===== config.mk =====
export PLATFORM = ihp-sg13g2
export DESIGN_NAME = hazard_ctrl_param
export DESIGN_NICKNAME = d
export VERILOG_FILES = /design/src/rtl/hazard_pkg.sv /design/src/rtl/hazard_shadow_pipe.sv /design/src/rtl/hazard_ctrl_param.sv
export SDC_FILE = /design/constraint.sdc
export NUM_CORES = 1
export LEC_CHECK = 0
export BUFFER_PORTS_ARGS = -buffer_cell sg13g2_buf_4
export CELL_PAD_IN_SITES_DETAIL_PLACEMENT = 1
export CELL_PAD_IN_SITES_GLOBAL_PLACEMENT = 1
export CORE_UTILIZATION = 49
export CTS_BUF_LIST = sg13g2_buf_4 sg13g2_buf_8 sg13g2_buf_16
export DETAILED_ROUTE_END_ITERATION = 10
export GPL_TIMING_DRIVEN = 1
export PLACE_DENSITY_LB_ADDON = 0.1
export SLEW_MARGIN = 15
export SYNTH_ARGS = -nofsm -noshare
export SYNTH_HDL_FRONTEND = slang
export SYNTH_HIERARCHICAL = 1
export SYNTH_SLANG_ARGS = --single-unit

===== constraint.sdc =====
create_clock -name clk -period 1.2 [get_ports clk]
set_clock_uncertainty 0.05 [all_clocks]
set_input_delay 0.18 -clock clk [delete_from_list [all_inputs] [get_ports clk]]
set_output_delay 0.18 -clock clk [all_outputs]
set_load 0.03 [all_outputs]

===== src/rtl/hazard_pkg.sv =====
`default_nettype none
// +----------------------------------------------------------------------------+
// | Module      : hazard_pkg                                                   |
// | Description : Shared types for the hazard controller: FSM state encoding,  |
// |               shadow-pipeline entry layout, register-zero constant and the |
// |               source/destination match helper.                             |
// | Config      : none (HAZARD_FWD_EN is consumed by hazard_ctrl_param)        |
// | Revision    : 1.0  initial release                                         |
// +----------------------------------------------------------------------------+
package hazard_pkg;

  // Widest register address a shadow entry can hold. Narrower REG_AW values
  // are zero-extended into this field by the top level.
  localparam int MAX_AW = 8;

  localparam logic [MAX_AW-1:0] REG0 = '0;

  typedef enum logic [1:0] {
    RUN   = 2'd0,
    STALL = 2'd1,
    FLUSH = 2'd2
  } fsm_state_e;

  typedef struct packed {
    logic              valid;
    logic [MAX_AW-1:0] dest;
    logic              wr;
    logic              load;
  } shadow_entry_t;

  // A source conflicts with an in-flight entry when it is actually read, is
  // not r0, and the entry is a live register write to the same address.
  function automatic logic src_match(input logic used,
                                     input logic [MAX_AW-1:0] addr,
                                     input shadow_entry_t e);
    return used && (addr != REG0) && e.valid && e.wr && (e.dest == addr);
  endfunction

endpackage
`default_nettype wire


===== src/rtl/hazard_shadow_pipe.sv =====
`default_nettype none
// +----------------------------------------------------------------------------+
// | Module      : hazard_shadow_pipe                                           |
// | Description : Shift register of in-flight destinations, one entry per      |
// |               pipeline stage after ID (idx 0 = EX). Entry 0 is loaded from |
// |               i_ins every cycle; i_kill invalidates the freshly shifted    |
// |               entries 0..KILL_HI; i_hold freezes the whole pipe.           |
// | Ports       : clk, rst_n (sync, active-low), i_hold, i_ins, i_kill,        |
// |               o_entry[PIPE_DEPTH]                                          |
// | Revision    : 1.0  initial release                                         |
// +----------------------------------------------------------------------------+
module hazard_shadow_pipe
  import hazard_pkg::*;
#(
  parameter int PIPE_DEPTH = 3,
  parameter int KILL_HI    = 1
) (
  input  logic                            clk,
  input  logic                            rst_n,
  input  logic                            i_hold,
  input  shadow_entry_t                   i_ins,
  input  logic                            i_kill,
  output shadow_entry_t [PIPE_DEPTH-1:0]  o_entry
);

  shadow_entry_t [PIPE_DEPTH-1:0] entry_d;
  shadow_entry_t [PIPE_DEPTH-1:0] entry_q;

  always_comb begin
    entry_d = entry_q;
    if (!i_hold) begin
      entry_d[0] = i_ins;
      for (int k = 1; k < PIPE_DEPTH; k++) begin
        entry_d[k] = entry_q[k-1];
      end
      // Kill applies to the post-shift positions, i.e. everything younger
      // than the stage that resolved the branch.
      if (i_kill) begin
        for (int k = 0; k <= KILL_HI; k++) begin
          entry_d[k].valid = 1'b0;
        end
      end
    end
  end

  always_ff @(posedge clk) begin
    if (!rst_n) begin
      entry_q <= '0;
    end else begin
      entry_q <= entry_d;
    end
  end

  assign o_entry = entry_q;

endmodule
`default_nettype wire


===== src/rtl/hazard_ctrl_param.sv =====
`default_nettype none
// +----------------------------------------------------------------------------+
// | Module      : hazard_ctrl_param                                            |
// | Description : Parametrised RAW hazard controller. Tracks in-flight         |
// |               destinations in a shadow pipe, stalls PC/IF-ID and bubbles   |
// |               ID/EX on a conflict, flushes on taken branch or jump, runs a |
// |               RUN/STALL/FLUSH FSM and flags runaway stalls.                |
// | Config      : `HAZARD_FWD_EN  defined   -> only load-use against EX stalls |
// |                               undefined -> any match in idx 0..DEPTH-2    |
// | Ports       : clk, rst_n (sync, active-low)                                |
// |               in : id_valid, id_rs, id_rt, id_rs_used, id_rt_used,         |
// |                    id_dest, id_regwrite, id_memread, id_jump, br_taken     |
// |               out: stall_pc, stall_ifid, bubble_idex,                      |
// |                    flush[BR_STAGE+1:0], stall_cnt[STALL_CW-1:0],           |
// |                    hazard_err                                              |
// | Revision    : 1.0  initial release                                         |
// +----------------------------------------------------------------------------+
module hazard_ctrl_param
  import hazard_pkg::*;
#(
  parameter int REG_AW     = 5,   // must not exceed MAX_AW
  parameter int PIPE_DEPTH = 3,
  parameter int BR_STAGE   = 1,   // must be < PIPE_DEPTH
  parameter int MAX_STALL  = 15,
  parameter int STALL_CW   = 8
) (
  input  logic                 clk,
  input  logic                 rst_n,
  input  logic                 id_valid,
  input  logic [REG_AW-1:0]    id_rs,
  input  logic [REG_AW-1:0]    id_rt,
  input  logic                 id_rs_used,
  input  logic                 id_rt_used,
  input  logic [REG_AW-1:0]    id_dest,
  input  logic                 id_regwrite,
  input  logic                 id_memread,
  input  logic                 id_jump,
  input  logic                 br_taken,
  output logic                 stall_pc,
  output logic                 stall_ifid,
  output logic                 bubble_idex,
  output logic [BR_STAGE+1:0]  flush,
  output logic [STALL_CW-1:0]  stall_cnt,
  output logic                 hazard_err
);

  localparam int FLUSH_W = BR_STAGE + 2;

  fsm_state_e            state_d,      state_q;
  logic [STALL_CW-1:0]   stall_cnt_d,  stall_cnt_q;
  logic                  hazard_err_d, hazard_err_q;

  shadow_entry_t [PIPE_DEPTH-1:0] w_entry;
  shadow_entry_t                  w_ins;
  logic [MAX_AW-1:0]              w_rs, w_rt, w_dest;
  logic                           w_in_flush;
  logic                           w_match;
  logic                           w_hz;
  logic                           w_stall;
  logic [FLUSH_W-1:0]             w_flush;
  logic                           w_pipe_hold;
  logic                           w_unused_entry;

  // Debug freeze of the shadow pipe; tied off in the datapath.
  assign w_pipe_hold = 1'b0;

  assign w_rs   = MAX_AW'(id_rs);
  assign w_rt   = MAX_AW'(id_rt);
  assign w_dest = MAX_AW'(id_dest);

  assign w_in_flush = (state_q == FLUSH);

  always_comb begin
    w_match = 1'b0;
`ifdef HAZARD_FWD_EN
    // Forwarding covers everything except a load still in EX.
    w_match = w_entry[0].load &&
              (src_match(id_rs_used, w_rs, w_entry[0]) ||
               src_match(id_rt_used, w_rt, w_entry[0]));
`else
    // The oldest (WB) entry is excluded: the register file writes first.
    for (int k = 0; k < PIPE_DEPTH-1; k++) begin
      w_match = w_match ||
                src_match(id_rs_used, w_rs, w_entry[k]) ||
                src_match(id_rt_used, w_rt, w_entry[k]);
    end
`endif
  end

  // In FLUSH the ID slot holds a killed instruction, so it can never stall.
  assign w_hz    = id_valid && !w_in_flush && w_match;
  assign w_stall = w_hz && !br_taken;

  always_comb begin
    w_flush = '0;
    if (br_taken) begin
      w_flush = '1;
    end else if (id_jump && !w_in_flush && !w_hz) begin
      // A stalled jump waits; it flushes IF/ID in its release cycle.
      w_flush = FLUSH_W'(1);
    end
  end

  assign w_ins = '{valid: id_valid && !w_hz && !w_in_flush && !br_taken,
                   dest:  w_dest,
                   wr:    id_regwrite,
                   load:  id_memread};

  hazard_shadow_pipe #(
    .PIPE_DEPTH (PIPE_DEPTH),
    .KILL_HI    (BR_STAGE)
  ) u_shadow (
    .clk     (clk),
    .rst_n   (rst_n),
    .i_hold  (w_pipe_hold),
    .i_ins   (w_ins),
    .i_kill  (br_taken),
    .o_entry (w_entry)
  );

  // Not every entry field is consulted in every build.
  assign w_unused_entry = ^w_entry;

  always_comb begin
    state_d = state_q;
    if (br_taken) begin
      state_d = FLUSH;
    end else begin
      case (state_q)
        RUN:     if (w_hz)  state_d = STALL;
        STALL:   if (!w_hz) state_d = RUN;
        FLUSH:   state_d = RUN;
        default: state_d = RUN;
      endcase
    end

    stall_cnt_d = '0;
    if (w_stall) begin
      stall_cnt_d = (stall_cnt_q == '1) ? stall_cnt_q : stall_cnt_q + 1'b1;
    end

    hazard_err_d = hazard_err_q ||
                   (w_stall && (int'(stall_cnt_d) >= MAX_STALL));
  end

  always_ff @(posedge clk) begin
    if (!rst_n) begin
      state_q      <= RUN;
      stall_cnt_q  <= '0;
      hazard_err_q <= 1'b0;
    end else begin
      state_q      <= state_d;
      stall_cnt_q  <= stall_cnt_d;
      hazard_err_q <= hazard_err_d;
    end
  end

  // Pipeline control is suppressed while reset is held.
  assign stall_pc    = rst_n && w_stall;
  assign stall_ifid  = rst_n && w_stall;
  assign bubble_idex = rst_n && w_stall;
  assign flush       = rst_n ? w_flush : '0;
  assign stall_cnt   = stall_cnt_q;
  assign hazard_err  = hazard_err_q;

endmodule
`default_nettype wire

* Word-level counts from Yosys, hierarchy flattened
Index checks and enable logic that the tools add are counted.
Operators by class: bitwise gates (word level) 1, reduce and logical (&&, ||, !) cells 37, muxes and demuxes 9, $lt $le $gt $ge 1, $add $sub $neg 1, equality and inequality tests 11
Operators by type and width (count):
- logical AND 1 bit | 24
- == test 5 bit | 4
- two-way mux 8 bit | 2
- nonzero test 8 bit | 2
- adder 8 x 1 -> 8 bit, second input constant | 1
- == test 8 bit, second input constant | 1
- >= comparator 8 x 4 -> 1 bit, second input constant | 1
- two-way mux 2 bit | 3
- two-way mux 3 bit | 2
- inequality test 3 bit, second input constant | 2
- logical OR 1 bit | 4
- inequality test 2 bit, second input constant | 2
- case mux 2 bit (2 select lines) | 1
- AND reduction 2 bit | 2
- logical NOT 1 bit | 3
- == test 2 x 1 -> 1 bit, second input constant | 1
- == test 2 bit, second input constant | 1
- logical NOT 2 bit | 1
- OR reduction 2 bit | 1
- two-way mux 1 bit | 1
- inverter 1 bit | 1
Word-level totals: output and inout bits 15, bits of input ports 24, register bits 25

* Depth between registers and ports, before layout
Gate-level depths: netlist of the first run.
depth after elaboration 14, depth in mapped cells 8, gate-level depth less buffers 8

* Modules after synthesis
The synthesis of the first run kept the hierarchy.
By module, submodules not included:
- hazard_shadow_pipe | sequential area each 1616.6 um^2, area each 2767.0 um^2, cells an instance 112, instances 1
- hazard_ctrl_param | sequential area each 538.9 um^2, area each 1544.1 um^2, cells an instance 102, instances 1

* Worst setup path before layout of the first run
OpenSTA, ideal clock, no wires.
path kind reg-to-output, start point register u_shadow.entry_q (netlist bit u_shadow/o_entry[6]), end point output port stall_ifid, stages on the path, launching flop included 9, path slack -0.161 ns, arrival 1.131 ns, cells stage by stage dfrbpq_1 xor2_1 nor3_2 nand4_1 a21oi_2 o21ai_1 buf_4 inv_1 buf_1
Between the ends: longest elaborated chain between the ends 8, elaborated cells on any way between the ends 10, classes of those cells 2 x eq/ne; 8 x reduce/logical
RTL lines:
- start, declared | RTL line hazard_shadow_pipe.sv:27 | shadow_entry_t [PIPE_DEPTH-1:0] entry_q;
- start signal, assigned | RTL line hazard_shadow_pipe.sv:50 | entry_q <= entry_d;
- == test 5 bit | RTL line hazard_pkg.sv:36 | return used && (addr != REG0) && e.valid && e.wr && (e.dest == addr);
- logical AND 1 bit | RTL line hazard_pkg.sv:36
- logical OR 1 bit (*) | RTL line hazard_ctrl_param.sv:84 | src_match(id_rs_used, w_rs, w_entry[k]) ||
- logical OR 1 bit (*) | RTL line hazard_ctrl_param.sv:83 | w_match = w_match ||
- logical OR 1 bit (*) | RTL line hazard_ctrl_param.sv:84
- logical AND 1 bit (*) | RTL line hazard_ctrl_param.sv:91 | assign w_hz = id_valid && !w_in_flush && w_match;
- logical AND 1 bit (*) | RTL line hazard_ctrl_param.sv:92 | assign w_stall = w_hz && !br_taken;
- logical AND 1 bit (*)
- end, declared | RTL line hazard_ctrl_param.sv:40 | output logic stall_ifid,
Mark *: on every way between the ends. The rest lies on a longest branch, timed or not.

* Worst setup path after layout of the first run
start point register u_shadow.entry_q (netlist bit u_shadow/o_entry[6]), end point register stall_cnt_q[4] (netlist: stall_cnt[4])
Between the ends: longest elaborated chain between the ends 8, elaborated cells on any way between the ends 10, classes of those cells 2 x eq/ne; 1 x mux; 7 x reduce/logical
RTL lines:
- == test 5 bit | RTL line hazard_pkg.sv:36
- logical AND 1 bit | RTL line hazard_pkg.sv:36
- logical OR 1 bit (*) | RTL line hazard_ctrl_param.sv:84
- logical OR 1 bit (*) | RTL line hazard_ctrl_param.sv:83
- logical OR 1 bit (*) | RTL line hazard_ctrl_param.sv:84
- logical AND 1 bit (*) | RTL line hazard_ctrl_param.sv:91
- logical AND 1 bit (*) | RTL line hazard_ctrl_param.sv:92
- two-way mux 8 bit (*) | RTL line hazard_ctrl_param.sv:138 | if (w_stall) begin
- end signal, assigned | RTL line hazard_ctrl_param.sv:153 | stall_cnt_q <= stall_cnt_d;
- end, declared | RTL line hazard_ctrl_param.sv:50 | logic [STALL_CW-1:0] stall_cnt_d, stall_cnt_q;
Marked as above. A chain may end at the register's enable or synchronous reset.

==> qor_table.md, run 1 <==
| Metric | Value | Unit |
|---|---|---|
| First-pass GRT wire length | 10250 | um |
| I/O Pins | 39 | - |
| Routability congestion estimate | 0.5064 | - |
| Net count of the finished layout | 303 | - |
| Post-placement setup slack | -90.68 | ps |
| DRC violation total after the first TritonRoute iteration | 61 | - |
| Metal2 capacity usage during global routing | 18.81 | % |
| Pwr per Cell Area | 492.1 | nW/um^2 |
| Hold Path Origin | rst_n | - |
| Min-delay worst type | in -> reg | - |
| Required time of the critical path | 1240 | ps |
| Worst Tran Pin Value | 335.5 | ps |
| CTS clk-pin slew, worst paths | 40 | ps |
| Num tapcells | 0 | - |
| Final Worst Setup Slack | -226.1 | ps |
| Post-layout min period | 1426 | ps |
| Top delay family on crit path | buffers and inverters | - |
| CTS tree | built | - |
| Arrival time reported for the critical path endpoint | 1460 | ps |
| Drt drc | 0 | - |
| Number of buffer and inverter stages on the critical path | 5 | - |
| Vias in the first global route | 1548 | - |
| Pin count of the biggest net entering global routing | 23 | - |
| First-pass DRT Iterations | 4 | - |
| Post-detailed-route wirelength per cell | 23.64 | um |
| Crit path launch type | flip-flop | - |
| Mean area per synthesized cell | 18.94 | sq um |
| R2R setup slack | -230 | ps |
| Num Clock Sinks | 31 | - |
| Peak supply drop | 2797 | uV |
| Setup Crit Path Kind | reg -> reg | - |
| Clock root buffer master | buf_4 | - |
| Core Region | 6477 | sq um |
| Number of pins with negative max-slew slack in the final report | 0 | - |
| Final hold violations | 0 | - |
| Die width | 117.3 | um |
| Period utilization | 118.8 | % |
| Area of the die | 13750 | sq um |
| Antenna violations before repair | 0 | - |
| Global-route usage over all layers | 6.983 | % |
| Max Freq | 701.2 | MHz |
| Most common cell on crit path | buf_8 | - |
| GR Metal4 Demand/Resource | 0 | % |
| Max-fanout violation count | 0 | - |
| Failing checks | setup timing | - |
| CP endpoint kind | flip-flop | - |
| Row Count | 21 | - |
| GR Layer Usage Metal3 | 10.23 | % |
| Residual antenna-violating net count after detailed routing | 0 | - |
| Critical path's slowest cell | dfrbpq_2 | - |
| Area growth, synth to finish | 33.17 | % |
| Fill cell count | 421 | - |
| Area occupied by multi-input gates | 1559 | sq um |
| Clock buffers created by TritonCTS | 9 | - |
| Hold buffers post-CTS | 0 | - |
| Post-layout util | 68.15 | % |
| Post-synthesis instance total | 175 | - |
| Via count | 1418 | - |
| Critical Path Source | u_shadow/o_entry[6] | - |
| Antenna diode count | 0 | - |
| RSZ-0062 raised after global routing | yes | - |
| Input/output buffers | 37 | - |
| Fraction of final layout cells with drive strength greater than 1 | 28.78 | % |
| H-tree level count | 3 | - |
| Height of the die | 117.3 | um |
| Vias per cell | 5.101 | - |
| Yosys Warn Count | 4 | - |
| Final count of negative-setup-slack endpoints | 14 | - |
| Overflow left after global routing | 0 | - |
| Max-capacitance violation count | 0 | - |
| Setup Total Neg Slack | -3027 | ps |
| Half-perimeter wire length after detailed placement | 5161 | um |
| Outcome | complete, but fails checks | - |
| FF/Latch Area | 1528 | sq um |
| Delay of the slowest cell on the worst path | 200 | ps |
| Syn Std Cell Area | 3315 | sq um |
| Sequence of cells on the critical path | xor2_1 -> nor3_2 -> nand4_1 -> a21oi_2 -> o21ai_1 -> buf_4 -> buf_1 -> buf_8 -> buf_8 -> buf_8 -> a21oi_1 | - |
| Maximum number of buffers from clock root to sink | 2 | - |
| Routed WL | 6572 | um |
| Clock insertion delay at the later pin of the skew report | 220 | ps |
| CP max FO | 5 | - |
| R2R Path Start | u_shadow/o_entry[6] | - |
| Static Leakage | 0.1283 | uW |
| Initial cell density of the core | 51.18 | % |
| GRT busiest layer | Metal2 | - |
| Relative slew margins | 86.62 | % |
path summary, 6_finish.rpt:
| kind | end | cells past startpoint |
|---|---|---|
| worst max-delay path | stall_cnt[4] | 11 |
| worst min-delay path | u_shadow/o_entry[3] | 2 |
| worst max register to register | stall_cnt[4] | 11 |
| worst min register to register | state_q[0] | 1 |
routing by layer:
metal   share of wire, %  wire length [um]  up-vias
Metal3                41              2680       18
Metal4              0.84                55        0
Metal1                 -                 -      777
Metal5                 0                 0        -
Metal2                58              3836      623
sequential cells by signal, summed over array words and instances (netlist names):
register / cells
stall_cnt: 8
hazard_err: 1
state_q: 2
u_shadow/o_entry: 20
layout by cell type (no fill, tap or decap), types with 2 or more instances in the layout:
cell and count:
nor2_2 4, and2_1 23, nor3_2 3, nand3_1 9, tielo 4, xnor2_1 4
a21oi_2 7, buf_4 44, nor2b_1 2, dfrbpq_1 26, nor2_1 3, dfrbpq_2 5
and2_2 2, nor4_2 2, mux2_1 16, or4_1 2, buf_8 8, o21ai_1 8
buf_1 30, a21oi_1 3, xor2_1 19, nand2_1 4, inv_1 2, mux2_2 2
tiehi 31, nand2b_1 5
stage by stage:
step | total power, uW | area [sq um] | hold slack, ps | std cells
after floorplan | 1606 | 3567 | 192.1 | 207
after global placement | 1654 | 4059 | 202.0 | 261
after detailed placement | 1662 | 4059 | 203.7 | 261
after CTS | 2185 | 4326 | 67.88 | 276
after global routing | 2262 | 4414 | 56.78 | 278
final | 2172 | 4414 | 76.38 | 278
where the power goes:
part | internal, uW | switching (uW)
Sequential | 1430 | 16.6
Clock | 276 | 234
Combinational | 120 | 91.7
Total | 1830 | 343
cell type report:
cell class	instances	share of cell area, %
Timing Repair Buffer	73	20.72
Clock inverter	1	0.1233
Multi-Input combinational cell	127	35.31
Tie cell	35	5.754
Inverter	2	0.5343
Sequential cell	31	34.61
Clock buffer	9	2.959
what timing repair did:
item,CTS,global route
gates resized for setup,17,12
setup buffers,5,3
setup endpoints to repair,14,15
pin swaps,8,4
Note: power is estimated with default switching activity, not from simulation.
==> run 2, diff against run 1 <==
- ABC_AREA: not set -> 1
- CORE_UTILIZATION: 49 -> 47
==> run 2 against run 1 <==
Compared with the run above: the flow still finishes with violations (setup timing); cell count increased by 23%; critical path depth unchanged; combinational power is 7% higher; register-to-register slack improved by 110 ps; non-clock buffer count down 5; sequential share of layout area up 0.076 points; synthesized cell count increased by 37%; core utilization shrank 5.7 points.
==> qor_table.md, run 2 <==
| Metric | Value | Unit |
|---|---|---|
| Height of the die | 120.8 | um |
| Relative slew margins | 92.82 | % |
| Sequential power share | 64.7 | % |
| CTS tree | built | - |
| Overflow left after global routing | 0 | - |
| Clock insertion delay at the later pin of the skew report | 230 | ps |
| Half-perimeter wire length after detailed placement | 5196 | um |
| Via count | 1674 | - |
| Pwr per Cell Area | 512.4 | nW/um^2 |
| Hold buffers post-CTS | 0 | - |
| Commonest cells after routing, fill and taps aside | 43 x buf_4, 41 x inv_1, 32 x nand2_1 | - |
| Required time of the critical path | 970 | ps |
| Pin count of the biggest net entering global routing | 36 | - |
| CP endpoint kind | output port | - |
| Antenna violations before repair | 0 | - |
| H-tree level count | 3 | - |
| Area growth, synth to finish | 28.35 | % |
| Max Freq | 647.0 | MHz |
| Failing checks | setup timing | - |
| Max-fanout violation count | 0 | - |
| Num Clock Sinks | 31 | - |
| Proportion of total power due to net switching | 18.73 | % |
| Clock Power Share | 25.3 | % |
| Outcome | complete, but fails checks | - |
| First-pass DRT Iterations | 4 | - |
| Clock buffers created by TritonCTS | 9 | - |
| Peak supply drop | 5212 | uV |
| Area of the die | 14580 | sq um |
| Post-detailed-route wirelength per cell | 19.68 | um |
| Residual antenna-violating net count after detailed routing | 0 | - |
| Routability congestion estimate | 0.4923 | - |
| Maximum number of buffers from clock root to sink | 2 | - |
| GR Layer Usage Metal3 | 9.644 | % |
| Yosys Warn Count | 4 | - |
| CP max FO | 4 | - |
| GRT busiest layer | Metal2 | - |
| Final hold violations | 0 | - |
| Fraction of final layout cells with drive strength greater than 1 | 21.70 | % |
| Total net switching power | 425.9 | uW |
| Max-capacitance violation count | 0 | - |
| Global-route usage over all layers | 6.989 | % |
| Flip-flop count of the largest register after layout | 20 | - |
| RSZ-0062 raised after global routing | yes | - |
| Drt drc | 0 | - |
| DRC violation total after the first TritonRoute iteration | 88 | - |
| Routed WL | 6710 | um |
| Combinational group share of total power | 9.9 | % |
| Post-synthesis instance total | 239 | - |
| Antenna diode count | 0 | - |
| Setup Crit Path Kind | reg -> out | - |
| Worst Tran Pin Value | 179.9 | ps |
| Post-layout util | 62.44 | % |
| Die width | 120.8 | um |
| Input/output buffers | 37 | - |
| Initial cell density of the core | 48.65 | % |
| GR Metal4 Demand/Resource | 0 | % |
| Net count of the finished layout | 360 | - |
| Crit path launch type | flip-flop | - |
| Post-layout min period | 1546 | ps |
| Clock root buffer master | buf_4 | - |
| I/O Pins | 39 | - |
| Metal2 capacity usage during global routing | 19.50 | % |
| Final Worst Setup Slack | -345.6 | ps |
| Min-delay worst type | in -> reg | - |
| Arrival time reported for the critical path endpoint | 1320 | ps |
| Vias in the first global route | 1847 | - |
| Post-placement setup slack | -206.2 | ps |
| CTS clk-pin slew, worst paths | 40 | ps |
| Num tapcells | 0 | - |
| Vias per cell | 4.909 | - |
| Syn Std Cell Area | 3456 | sq um |
| Mean area per synthesized cell | 14.46 | sq um |
| Number of pins with negative max-slew slack in the final report | 0 | - |
| Row Count | 22 | - |
| Most common cell after layout, fill and taps aside | buf_4 | - |
| Final count of negative-setup-slack endpoints | 14 | - |
| Int Pwr | 1847 | uW |
| Static Leakage | 0.1531 | uW |
| Period utilization | 128.8 | % |
| First-pass GRT wire length | 11100 | um |
| Core Region | 7105 | sq um |
[run 2: changes by cell type in the layout (fill, tap and decap cells not counted), moves of 16 or more]
cell / delta
inv_1: +39
a21oi_1: +28
nand2_1: +28
and2_1: -23
mux2_1: -16
xor2_1: -16
[run 2: repair_timing]
action / in CTS / in global routing
endpoints found under the setup margin: 14 / 15
pin swaps: 4 / 1
endpoints found under the hold margin: 0 / 0
setup buffers: 37 / 1
resized for setup: 18 / 4
[run 2: per-layer routing]
layer   vias up  wire [um]  part of all wire (%)
Metal1      930          -                     -
Metal2      731       4100                    61
Metal3       13       2549                    38
Metal4        0         60                  0.89
Metal5        -          0                     0
[run 2: cell type report]
class / count / area (sq um)
Fill cell: 516 / 2669
Sequential cell: 31 / 1539
Multi-Input combinational cell: 154 / 1421
Timing Repair Buffer: 68 / 843.7
Tie cell: 36 / 261.3
Inverter: 36 / 203.2
Clock buffer: 9 / 130.6
Clock inverter: 7 / 38.10
[run 2: worst max-delay path: stages, from the launching register on]
cell	delay [ps]
dfrbpq_1	220
xnor2_1	130
nand2_1	100
nor2_1	80
nand2_1	60
nand2_1	50
nand2_2	60
nand2_2	60
nand3_1	90
buf_2	100
inv_4	50
buf_8	80
[run 2: final timing paths]
| check | depth (start not counted) | from | slack, ps | end |
|---|---|---|---|---|
| min reg2reg | 1 | state_q[1] | 210 | state_q[0] |
| max reg2reg | 13 | u_shadow/o_entry[15] | -120 | hazard_err |
| min | 3 | id_dest[2] | 90 | u_shadow/o_entry[4] |
| max | 11 | u_shadow/o_entry[15] | -350 | stall_ifid |
[run 2: power by group through the flow]
stage               combinational, uW  sequential, uW  clock, uW
floorplan                         158            1470          0
global placement                  202            1480          0
detailed placement                209            1480          0
CTS                               217            1470        590
global route                      253            1470        645
finish                            226            1470        576
[run 2: stage by stage]
stage / total power [uW] / instances / TNS, ps / instance area (sq um) / hold slack (ps)
finish: 2273 / 341 / -2158 / 4436 / 91.05
global route: 2371 / 341 / -3990 / 4436 / 76.94
CTS: 2277 / 341 / -1556 / 4416 / 82.68
detailed placement: 1689 / 320 / -2326 / 4133 / 201.7
global placement: 1681 / 320 / -1967 / 4133 / 186.6
floorplan: 1632 / 272 / -140.0 / 3701 / 179.4
